## src/rtl/mul_rep_add_if.sv

```systemverilog
// mul_rep_add_if: start/operand request and busy/done/product response of mul_rep_add.
interface mul_rep_add_if #(
    parameter int WIDTH = 16
);
    logic               start;
    logic [WIDTH-1:0]   a_in;
    logic [WIDTH-1:0]   b_in;
    logic               busy;
    logic               done;
    logic [2*WIDTH-1:0] product;
    modport master(output start, a_in, b_in, input busy, done, product);
    modport slave(input start, a_in, b_in, output busy, done, product);
endinterface

```

## src/rtl/mul_rep_add.sv

```systemverilog
// mul_rep_add: unsigned multiplier by repeated addition under a start/done handshake.
// Define MUL_RA_SWAP_EN to add the larger operand min(a,b) times instead of a_in b_in times.
module mul_rep_add #(
    parameter int WIDTH = 16
) (
    input  logic         clk,
    input  logic         rst,
    mul_rep_add_if.slave bus
);
    typedef enum logic [1:0] {IDLE, CALC, DONE} state_t;
    state_t             state;
    logic [WIDTH-1:0]   mcand, count, ld_mcand, ld_count;
    logic [2*WIDTH-1:0] acc, product;
    logic               busy, done;
`ifdef MUL_RA_SWAP_EN
    // fewer adds of the larger operand give the same product sooner
    always_comb begin
        ld_mcand = (bus.a_in < bus.b_in) ? bus.b_in : bus.a_in;
        ld_count = (bus.a_in < bus.b_in) ? bus.a_in : bus.b_in;
    end
`else
    always_comb begin
        ld_mcand = bus.a_in;
        ld_count = bus.b_in;
    end
`endif
    always_ff @(posedge clk) begin
        if (rst) begin
            state   <= IDLE;
            busy    <= 1'b0;
            done    <= 1'b0;
            product <= '0;
            acc     <= '0;
            count   <= '0;
            mcand   <= '0;
        end else begin
            case (state)
                IDLE: if (bus.start) begin
                    state <= CALC;
                    busy  <= 1'b1;
                    mcand <= ld_mcand;
                    count <= ld_count;
                    acc   <= '0;
                end
                CALC: if (count != '0) begin
                    acc   <= acc + {{WIDTH{1'b0}}, mcand};
                    count <= count - WIDTH'(1);
                end else begin
                    state   <= DONE;
                    busy    <= 1'b0;
                    done    <= 1'b1;
                    product <= acc;
                end
                default: begin
                    state <= IDLE;
                    busy  <= 1'b0;
                    done  <= 1'b0;
                end
            endcase
        end
    end
    assign bus.busy    = busy;
    assign bus.done    = done;
    assign bus.product = product;
endmodule
```

## src/flat_wrapper.sv

```systemverilog
// flat-port wrapper written by rule: the top's interface ports become plain ports
module mul_rep_add_flat 
#(
    parameter int WIDTH = 16
)
  (clk, rst, bus_start, bus_a_in, bus_b_in, bus_busy, bus_done, bus_product);
  mul_rep_add_if #(.WIDTH(WIDTH)) bus_i ();
  input  logic clk;
  input  logic rst;
  input wire logic [$bits(bus_i.start)-1:0] bus_start;
  input wire logic [$bits(bus_i.a_in)-1:0] bus_a_in;
  input wire logic [$bits(bus_i.b_in)-1:0] bus_b_in;
  output wire logic [$bits(bus_i.busy)-1:0] bus_busy;
  output wire logic [$bits(bus_i.done)-1:0] bus_done;
  output wire logic [$bits(bus_i.product)-1:0] bus_product;
  assign bus_i.start = bus_start;
  assign bus_i.a_in = bus_a_in;
  assign bus_i.b_in = bus_b_in;
  assign bus_busy = bus_i.busy;
  assign bus_done = bus_i.done;
  assign bus_product = bus_i.product;
  mul_rep_add #(.WIDTH(WIDTH)) u_core (.clk(clk), .rst(rst), .bus(bus_i));
endmodule
```

## config.mk

```make
export PLATFORM = asap7
export DESIGN_NAME = mul_rep_add_flat
export DESIGN_NICKNAME = d
export VERILOG_FILES = /design/src/rtl/mul_rep_add_if.sv /design/src/rtl/mul_rep_add.sv /design/src/flat_wrapper.sv
export SDC_FILE = /design/constraint.sdc
export NUM_CORES = 1
export LEC_CHECK = 0
export BUFFER_PORTS_ARGS = -buffer_cell BUFx2_ASAP7_75t_R
export CAP_MARGIN = 40
export CORE_MARGIN = 1.5
export CORE_UTILIZATION = 40
export CORNER = TC
export CTS_CLUSTER_SIZE = 14
export DETAILED_ROUTE_END_ITERATION = 10
export GPL_TIMING_DRIVEN = 0
export PLACE_DENSITY = 0.69
export SYNTH_ARGS = -nofsm -noshare
export SYNTH_HDL_FRONTEND = slang
export SYNTH_SLANG_ARGS = --single-unit
```

## constraint.sdc

```tcl
# times in ps, capacitances in fF
create_clock -name clk -period 1030 [get_ports clk]
set_clock_uncertainty 10 [all_clocks]
set_input_delay 206 -clock clk [delete_from_list [all_inputs] [get_ports clk]]
set_output_delay 206 -clock clk [all_outputs]
set_load 0.5 [all_outputs]
```

==> reports/qor.yml, run 1 <==
hold_path:
  hold_path_depth: 1
  min_to: "u_core.acc[25]"
  hold_path_class: "flop to flop"
  min-delay-start: "u_core.acc[25]"
final_layout:
  diodes: 0
  fillers: 1131
  nets: 779
  drive_above_1_share: 0.428
  area_growth_pct: 12.5
power:
  vdd_ir_drop_max_v: 0.000979
  pwr-share-clk: 0.221
  swShare: 0.356
  internal_power_mw: 0.203
  p_seq_frac: 0.436
  leakage_nw: 89.7
  p_per_area_mw_per_mm2: 3290
  comb_power_share: 0.343
  switching_power_mw: 0.112
  design_power_total_mw: 0.315
worst_setup_path:
  crit_path_end_kind: "flop"
  path_cells: "AND3x2 -> AND5x1 -> AND2x2 -> AOI21x1 -> NAND2x1 -> BUFx6f -> OAI21x1 -> AO21x1"
  crit_slowest_cell: "DFFHQNx1"
  cp.required_ps: 1089
  crit_fanout: 10
  path_depth: 8
  slowest_delay_ps: 75
  path_delay_family: "simple AND/OR/NAND/NOR gates"
  critical_path_class: "flop to flop"
  r2r_start: "u_core.count[0]"
  crit_arrival_ps: 469
  rr_worst_depth: 8
  r2r_end: "u_core.acc[11]"
  r2r_slack_ps: 621
  cp.buffers_inverters: 1
  critPathLaunchType: "flop"
route:
  drtIter0Drc: 138
  via_per_inst: 7.11
  drtAntennaViolNets: 0
  remaining_drc_errors: 0
  routedWlPerCell_um: 2.06
  routed_wl_mm: 1.76
  dr.pass1.iters: 4
  vias: 6069
clocking:
  tritoncts: "done"
  ctsHtreeMaxLevel: 3
  cts.clk_slew.worst_paths_ps: 36
  ctsResizeCount: 0
  cts_setup_buffers: 0
  cts.sinks: 99
  cts_made_buffers: 9
  clk_latency_ps: 72
  cts-root-buf: "BUFx4"
  cts_buffer_depth: 2
  cts_hold_buf: 0
timing:
  fmax_mhz: 2440
  slew_violations: 0
  hold_violations: 0
  setup_viol: 0
  timing.final.crit_period_ps: 409
  relSlewSlack: 0.691
  fin_crit_sh: 0.397
  rsz0062_at_grt: "no"
  setup_slack_ps: 621
  timing.hold.ws_ps: 55.5
  fin_setup_tns_ps: 0
  worst_pin_slew_ps: 98.8
yosys:
  syn_area_per_cell_um2: 0.128
  synth_area_leaders: "DFFHQNx1 (34%), NAND2x1 (7.7%), OA211x2 (7.1%)"
  synth_area_um2: 85.0
  synth_cells: 664
  post-synth-top-count-cell: "DFFHQNx1"
  syn_nets: 700
  ys_ff_latch: 99
  ys.flop_type: "DFFHQNx1"
  synth_cell_type_count: 46
  yosysTopAreaCell: "DFFHQNx1"
  ys_warn_count: 1
  async_flop_share: 0
  seq_area_frac_synth: 0.340
  yosys-top-cells-count: "DFFHQNx1 (99), NAND2x1 (75), INVx1 (68)"
  synth_top_area_frac: 0.340
global_route:
  grt_pass1_wl_mm: 2.78
  grt_pass1_vias: 5638
  grt-ovfl-total: 0
  track_usage: 0.0696
  grt_start_max_net_pins: 21
floorplan:
  ioPinCount: 69
  start_util: 0.409
  die_y_um: 17.6
  core_um2: 208
  fp.dieW_um: 17.6
  die_area_um2: 309
  rows: 53
place:
  dpl.hpwl_mm: 1.31
  numPortBuffers: 68
  globalplace.congestion: 0.544
  place_ws_ps: 573
run_status:
  status: "finished, final reports clean"
flow_run:
  maxCapViolCount: 0
==> cell type report <==
type	count	area, um^2	share of cell area
Timing Repair Buffer	68	4.96	0.0518
Tap cell	106	3.09	0.0323
Clock buffer	9	0.919	0.00960
Clock inverter	7	1.66	0.0174
Sequential cell	99	28.9	0.302
Inverter	69	3.03	0.0317
Multi-Input combinational cell	442	48.1	0.503
Buffer	54	5.00	0.0523
==> worst register-to-register path, stage delays in order, from the launching register on <==
cell	delay, ps
DFFHQNx1	75
AND3x2	51
AND5x1	50
AND2x2	34
AOI21x1	41
NAND2x1	69
BUFx6f	41
OAI21x1	17
AO21x1	23
==> layout by cell type (no fill, tap or decap), drive strengths merged, types with 2 or more instances in the layout <==
master / netlist / layout
OAI21: 24 / 24
DFFHQN: 99 / 99
AND3: 23 / 23
OA31: 3 / 3
AND5: 2 / 2
AND2: 27 / 27
OR3: 17 / 17
AOI211: 3 / 3
NOR2: 15 / 15
AO32: 2 / 2
CKINVDC: 0 / 4
AND4: 9 / 9
OR5: 4 / 4
OR4: 8 / 8
XOR2: 13 / 13
OR2: 14 / 14
XNOR2: 13 / 13
BUF: 54 / 131
INV: 69 / 72
OA21: 35 / 35
MAJ: 15 / 15
OA22: 5 / 5
AO221: 4 / 4
AOI21: 24 / 24
NAND2: 76 / 76
OAI22: 11 / 11
AO21: 31 / 31
AOI22: 6 / 6
OA211: 52 / 52
==> per-layer routing <==
metal,routed length (um),up-vias,GRT usage,share of wire
M1,-,2428,-,-
M2,729,3340,0.163,0.41
M3,848,256,0.140,0.48
M4,144,45,0.0233,0.082
M5,35,0,0.0109,0.020
M6,0,0,0,0
M7,0,-,0,0
==> power groups by stage <==
stage | registers [mW] | logic, mW | clock network (mW)
final | 0.137 | 0.108 | 0.0696
after global routing | 0.138 | 0.113 | 0.0743
after CTS | 0.137 | 0.108 | 0.0710
after detailed placement | 0.143 | 0.108 | 0
after global placement | 0.143 | 0.107 | 0
after floorplan | 0.142 | 0.0934 | 0
==> kinds of logic after synthesis <==
family	count (synthesis)	synth area share
compound gates	203	0.279
simple gates	197	0.212
buf+inv	123	0.0945
flops	99	0.340
xor+xnor	26	0.0499
fa+ha+maj	16	0.0256
==> stage by stage <==
stage	cells	area, um^2	utilization
floorplan	664	85.0	-
global placement	838	93.1	0.448
detailed placement	838	93.1	0.448
CTS	854	95.6	0.460
global route	854	95.6	0.460
finish	854	95.6	0.460
==> sequential cells by signal (all words and copies together) (netlist names) <==
name / count
u_core.bus.product: 32
u_core.acc: 32
u_core.count: 16
u_core.bus.done: 1
u_core.state: 2
u_core.mcand: 16
==> worst max-delay path by stage <==
stage | end | slack, ps | startpoint
after global placement | u_core.acc[26] | 574 | bus_start
after detailed placement | u_core.acc[26] | 573 | bus_start
final | u_core.acc[11] | 621 | u_core.count[0]
after global routing | u_core.acc[13] | 608 | u_core.count[0]
after CTS | u_core.acc[26] | 623 | u_core.acc[0]
after floorplan | u_core.acc[26] | 619 | bus_start
No activity file was read; power rests on OpenSTA's default activity.
==> run 2: changes to the inputs <==
Clock period 1030 ps to 400 ps, I/O delays scaled along.
==> run 2 against run 1 <==
  * First-iteration DRC count is 11% higher
  * Largest cell class unchanged
  * Power grew to 2.6 times the previous value
  * Worst hold slack worse by 30 ps
  * Critical path depth is 2 higher
  * Combinational power grew to 2.6 times the previous value
  * Highest routed layer unchanged
  * Non-clock buffer count is 10 higher
  * Sequential power grew to 2.6 times the previous value
  * Via count is 1.4% higher
  * Worst setup slack worse by 610 ps
  * Fmax is 4.8% higher
==> reports/qor.yml, run 2 (synthesis gave the netlist of run 1 again) <==
run_status:
  status: "finished, final reports clean"
route:
  drtAntennaViolNets: 0
  routed_wl_mm: 1.78
  wl_m2_um: 732
  remaining_drc_errors: 0
  wl_m4_um: 146
  m3WireLength_um: 864
  vias: 6153
  top_layer: "M5"
  via_per_inst: 7.11
  routedWlPerCell_um: 2.06
  drtIter0Drc: 153
  dr.pass1.iters: 4
clocking:
  cts.sinks: 99
  cts_hold_buf: 0
  tritoncts: "done"
  cts_made_buffers: 9
  cts_buffer_depth: 2
  clk_latency_ps: 70
  cts.clk_slew.worst_paths_ps: 35
  ctsHtreeMaxLevel: 3
  cts-root-buf: "BUFx4"
final_layout:
  most-common-layout-cells: "BUFx2 (99), DFFHQNx1 (98), NAND2x1 (73)"
  nets: 790
  drive_above_1_share: 0.439
  layout_commonest_cell: "BUFx2"
  area_growth_pct: 13.8
  largestRegisters: "u_core.acc (32), u_core.bus.product (32)"
  diodes: 0
  layoutNonFillerInstCount: 865
floorplan:
  fp.dieW_um: 17.6
  die_area_um2: 309
  ioPinCount: 69
  core_um2: 208
  rows: 53
  die_y_um: 17.6
  start_util: 0.409
timing:
  worst_pin_slew_ps: 106
  setup_viol: 0
  fmax_mhz: 2560
  fin_setup_tns_ps: 0
  relSlewSlack: 0.668
  fin_crit_sh: 0.977
  timing.final.crit_period_ps: 391
  slew_violations: 0
  setup_slack_ps: 9.19
  hold_violations: 0
worst_setup_path:
  critical_path_class: "flop to flop"
  critPathLaunchType: "flop"
  crit_arrival_ps: 436
  cp.required_ps: 445
  crit_fanout: 10
  crit_path_end_kind: "flop"
place:
  numPortBuffers: 68
  globalplace.congestion: 0.544
  placedCellCount: 838
  dpl.hpwl_mm: 1.31
  place_ws_ps: -6.50
power:
  vdd_ir_drop_max_v: 0.00253
  p_per_area_mw_per_mm2: 8430
  design_power_total_mw: 0.816
  leakage_nw: 91.7
global_route:
  grt_pass1_wl_mm: 2.79
  grt_pass1_vias: 5657
  grt-ovfl-total: 0
  grt_start_max_net_pins: 21
  track_usage: 0.0698
hold_path:
  hold_path_class: "primary input to flop"
flow_run:
  maxCapViolCount: 0
-- run 2: critical path: stages (launching register included) --
cell      delay, ps
DFFHQNx1         69
AND4x1           39
AND5x1           48
AND2x2           34
AO21x1           21
BUFx3            28
AND3x1           32
BUFx6f           24
BUFx4f           32
NOR2x1           18
AOI22x1          16
-- run 2: metrics by stage --
stage | area, um^2 | hold WS (ps) | utilization
2_1_floorplan | 85.0 | 51.5 | -
3_3_place_gp | 93.1 | 55.8 | 0.448
3_5_place_dp | 93.1 | 55.8 | 0.448
4_1_cts | 95.9 | 24.3 | 0.461
5_1_grt | 96.8 | 19.7 | 0.466
6_report | 96.8 | 25.6 | 0.466
-- run 2: layout make-up --
class | instances | area, um^2
repair buffers | 78 | 5.83
clock inverters | 7 | 1.66
inverters | 69 | 3.03
plain buffers | 54 | 5.00
well taps | 106 | 3.09
clock buffers | 9 | 0.919
fillers | 1129 | 111
multi-input cells | 443 | 48.3
flip-flops and latches | 99 | 28.9
-- run 2: per-layer routing --
metal	GRT usage	vias to the layer above
M1	-	2452
M5	0.0109	0
M7	0	-
M6	0	0
M3	0.141	297
M4	0.0233	45
M2	0.163	3359
-- run 2: final timing paths --
kind | depth (start not counted) | endpoint | slack, ps | startpoint
min | 2 | u_core.mcand[12] | 26 | bus_a_in[12]
max reg2reg | 10 | u_core.acc[22] | 9 | u_core.count[7]
max | 10 | u_core.acc[22] | 9 | u_core.count[7]
min reg2reg | 1 | u_core.acc[25] | 56 | u_core.acc[25]
-- run 2: report_power, final --
| part | switching, mW | internal, mW |
|---|---|---|
| Sequential | 0.0174 | 0.335 |
| Combinational | 0.150 | 0.135 |
| Clock | 0.123 | 0.0562 |
| Total | 0.290 | 0.526 |
-- run 2: timing repair --
| action | in CTS | in global routing |
|---|---|---|
| gates cloned | 0 | 1 |
| resized for setup | 0 | 3 |
| endpoints found under the setup margin | 16 | 26 |
| setup buffers | 3 | 7 |
| pin swaps | 1 | 2 |
| endpoints found under the hold margin | 0 | 0 |
==> run 3: changes to the inputs <==
Settings changed: ABC_AREA set to 1, PLACE_DENSITY 0.69 to 0.68.
==> run 3 against run 2 <==
  * Worst hold slack got worse by 5.6 ps
  * Register-to-register slack better by 9 ps
  * Synthesized cell count increased by 38%
  * Clock power fell by 4%
  * Cell area increased by 20%
  * First-iteration DRC count down 33%
  * Sequential share of layout area decreased by 5.1 points
  * Wire length up 25%
  * Power down 6.6%
  * Clock-buffer cell count is 3 higher
  * Die area rose by 20%
  * Worst setup slack improved by 8.8 ps
==> reports/qor.yml, run 3 <==
final_layout:
  postLayoutCellArea_um2: 117
  nets: 1041
  diodes: 0
  most-common-layout-cells: "NAND2x1 (144), INVx1 (130), BUFx2 (109)"
  largestRegisters: "u_core.acc (32), u_core.bus.product (32)"
  drive_above_1_share: 0.245
  area_growth_pct: 10.6
  layout_commonest_cell: "NAND2x1"
  fillers: 1396
yosys:
  synth_area_leaders: "DFFHQNx1 (27%), NAND2x1 (12%), AOI21x1 (12%)"
  yosys.area_share.simple: 0.306
  ys.flop_type: "DFFHQNx1"
  post-synth-top-count-cell: "NAND2x1"
  async_flop_share: 0
  ys_ff_latch: 99
  synth_comb_area_leader: "simple AND/OR/NAND/NOR gates"
  syn_area_per_cell_um2: 0.115
  synth_top_area_frac: 0.274
  syn_nets: 951
  synth-xor-area-share: 0.0578
  yosys-top-cells-count: "NAND2x1 (144), INVx1 (130), AOI21x1 (107)"
  synth-compound-area-share: 0.272
  seq_area_frac_synth: 0.274
  ys_warn_count: 1
  synth_cell_type_count: 29
  yosysTopAreaCell: "DFFHQNx1"
  yosys.area_share.adder: 0.00194
  synth_cells: 915
  synth_area_um2: 105
worst_setup_path:
  critical_path_class: "flop to flop"
  slowest_delay_ps: 66
  crit_path_end_kind: "flop"
  path_delay_family: "simple AND/OR/NAND/NOR gates"
  crit_arrival_ps: 437
  crit_slowest_cell: "DFFHQNx1"
  startpoint: "u_core.count[0]"
  path_cells: "NAND2x2 -> NOR2x2 -> NAND3x2 -> NOR2x2 -> NAND2x1 -> NOR3x1 -> NAND3x2 -> AOI21x1 -> NAND2x2 -> BUFx4f -> OAI21x1"
  cp.buffers_inverters: 1
  critPathLaunchType: "flop"
  crit_fanout: 10
  cp.required_ps: 455
  r2r_start: "u_core.count[0]"
clocking:
  cts.clk_slew.worst_paths_ps: 32
  ctsHtreeMaxLevel: 3
  clk_latency_ps: 69
  tritoncts: "done"
  cts_buffer_depth: 2
  cts-root-buf: "BUFx4"
  cts_made_buffers: 9
  cts.sinks: 99
power:
  leakage_nw: 102
  p_per_area_mw_per_mm2: 6540
  vdd_ir_drop_max_v: 0.00256
  design_power_total_mw: 0.762
timing:
  rsz0062_at_grt: "no"
  hold_violations: 0
  relSlewSlack: 0.700
  fin_crit_sh: 0.955
  setup_viol: 0
  timing.hold.ws_ps: 20.0
  fmax_mhz: 2620
  timing.final.crit_period_ps: 382
  fin_setup_tns_ps: 0
  worst_pin_slew_ps: 96.0
  slew_violations: 0
place:
  globalplace.congestion: 0.598
  numPortBuffers: 67
  placed_area_um2: 114
  dpl.hpwl_mm: 1.79
floorplan:
  die_y_um: 19.2
  rows: 59
  core_um2: 258
  ioPinCount: 69
  start_util: 0.409
  fp.dieW_um: 19.2
  die_area_um2: 370
route:
  via_per_inst: 6.70
  remaining_drc_errors: 0
  drtAntennaViolNets: 0
  drtIter0Drc: 102
  vias: 7554
  dr.pass1.iters: 4
  routedWlPerCell_um: 1.98
  routed_wl_mm: 2.23
flow_run:
  maxCapViolCount: 0
global_route:
  grt_pass1_vias: 7080
  grt_pass1_wl_mm: 3.54
  grt_start_max_net_pins: 17
  grt-ovfl-total: 0
  track_usage: 0.0741
hold_path:
  hold_path_class: "primary input to flop"
  min-delay-start: "bus_a_in[2]"
run_status:
  status: "finished, final reports clean"
-- run 3: cell types whose count changed after synthesis, moves of 17 or more --
cell / change
AO21x1: +24
AOI21x1: +83
INVx1: +62
NAND2x1: +69
NOR2x1: +63
OA211x2: -38
OA21x2: -21
OAI21x1: +44
OR3x1: +24
XOR2x2: +17
-- run 3: stage by stage --
stage           util  cells  setup WS, ps
2_1_floorplan      -    915          35.6
3_3_place_gp   0.441   1100         -12.3
3_5_place_dp   0.441   1100         -14.0
4_1_cts        0.449   1119         0.982
5_1_grt        0.452   1128          1.97
6_report       0.452   1128          18.0
-- run 3: worst register-to-register path: stages (launching register included) --
cell      delay [ps]
DFFHQNx1          66
NAND2x2           33
NOR2x2            28
NAND3x2           24
NOR2x2            19
NAND2x1           18
NOR3x1            25
NAND3x2           30
AOI21x1           38
NAND2x2           33
BUFx4f            34
OAI21x1           20
-- run 3: metal layers --
layer | wire, um | GRT usage
M2 | 958 | 0.182
M3 | 1040 | 0.144
M4 | 183 | 0.0206
M5 | 49 | 0.0149
M6 | 0 | 0
M7 | 0 | 0
-- run 3: layout make-up --
class                   count  area [um^2]  share of cell area
multi-input cells         640         67.2               0.577
clock inverters             4        0.394             0.00338
plain buffers              46         3.72              0.0319
clock buffers              12         1.31              0.0113
inverters                 130         5.69              0.0488
repair buffers             79         5.93              0.0509
well taps                 118         3.44              0.0295
flip-flops and latches     99         28.9               0.248
-- run 3: power by group --
| part | internal, mW | total [mW] | switching (mW) |
|---|---|---|---|
| Combinational | 0.100 | 0.258 | 0.158 |
| Clock | 0.0643 | 0.171 | 0.107 |
| Sequential | 0.314 | 0.333 | 0.0191 |
| Total | 0.479 | 0.762 | 0.284 |
-- run 3: logic make-up (layout without fill, tap and decap cells) --
logic type                 after synthesis  after routing
AOI/OAI and AO/OA                      261            261
xor gates and xnor gates                38             38
adders and majority gates                1              1
buffers and inverters                  176            271
DFF                                     99             99
and+or+nand+nor                        340            340
-- run 3: worst paths after layout --
kind | end | slack (ps) | cells after the start
setup / recovery | u_core.acc[15] | 18 | 11
setup reg to reg | u_core.acc[15] | 18 | 11
hold / removal | u_core.mcand[2] | 20 | 2
hold reg to reg | u_core.acc[21] | 50 | 1
-- run 3: timing repair --
action,4_1_cts,5_1_grt
resized for setup,2,2
hold endpoints to repair,0,0
setup buffers,3,9
pin swaps,2,2
hold buffers,0,0
endpoints found under the setup margin,24,46
cloned,0,0
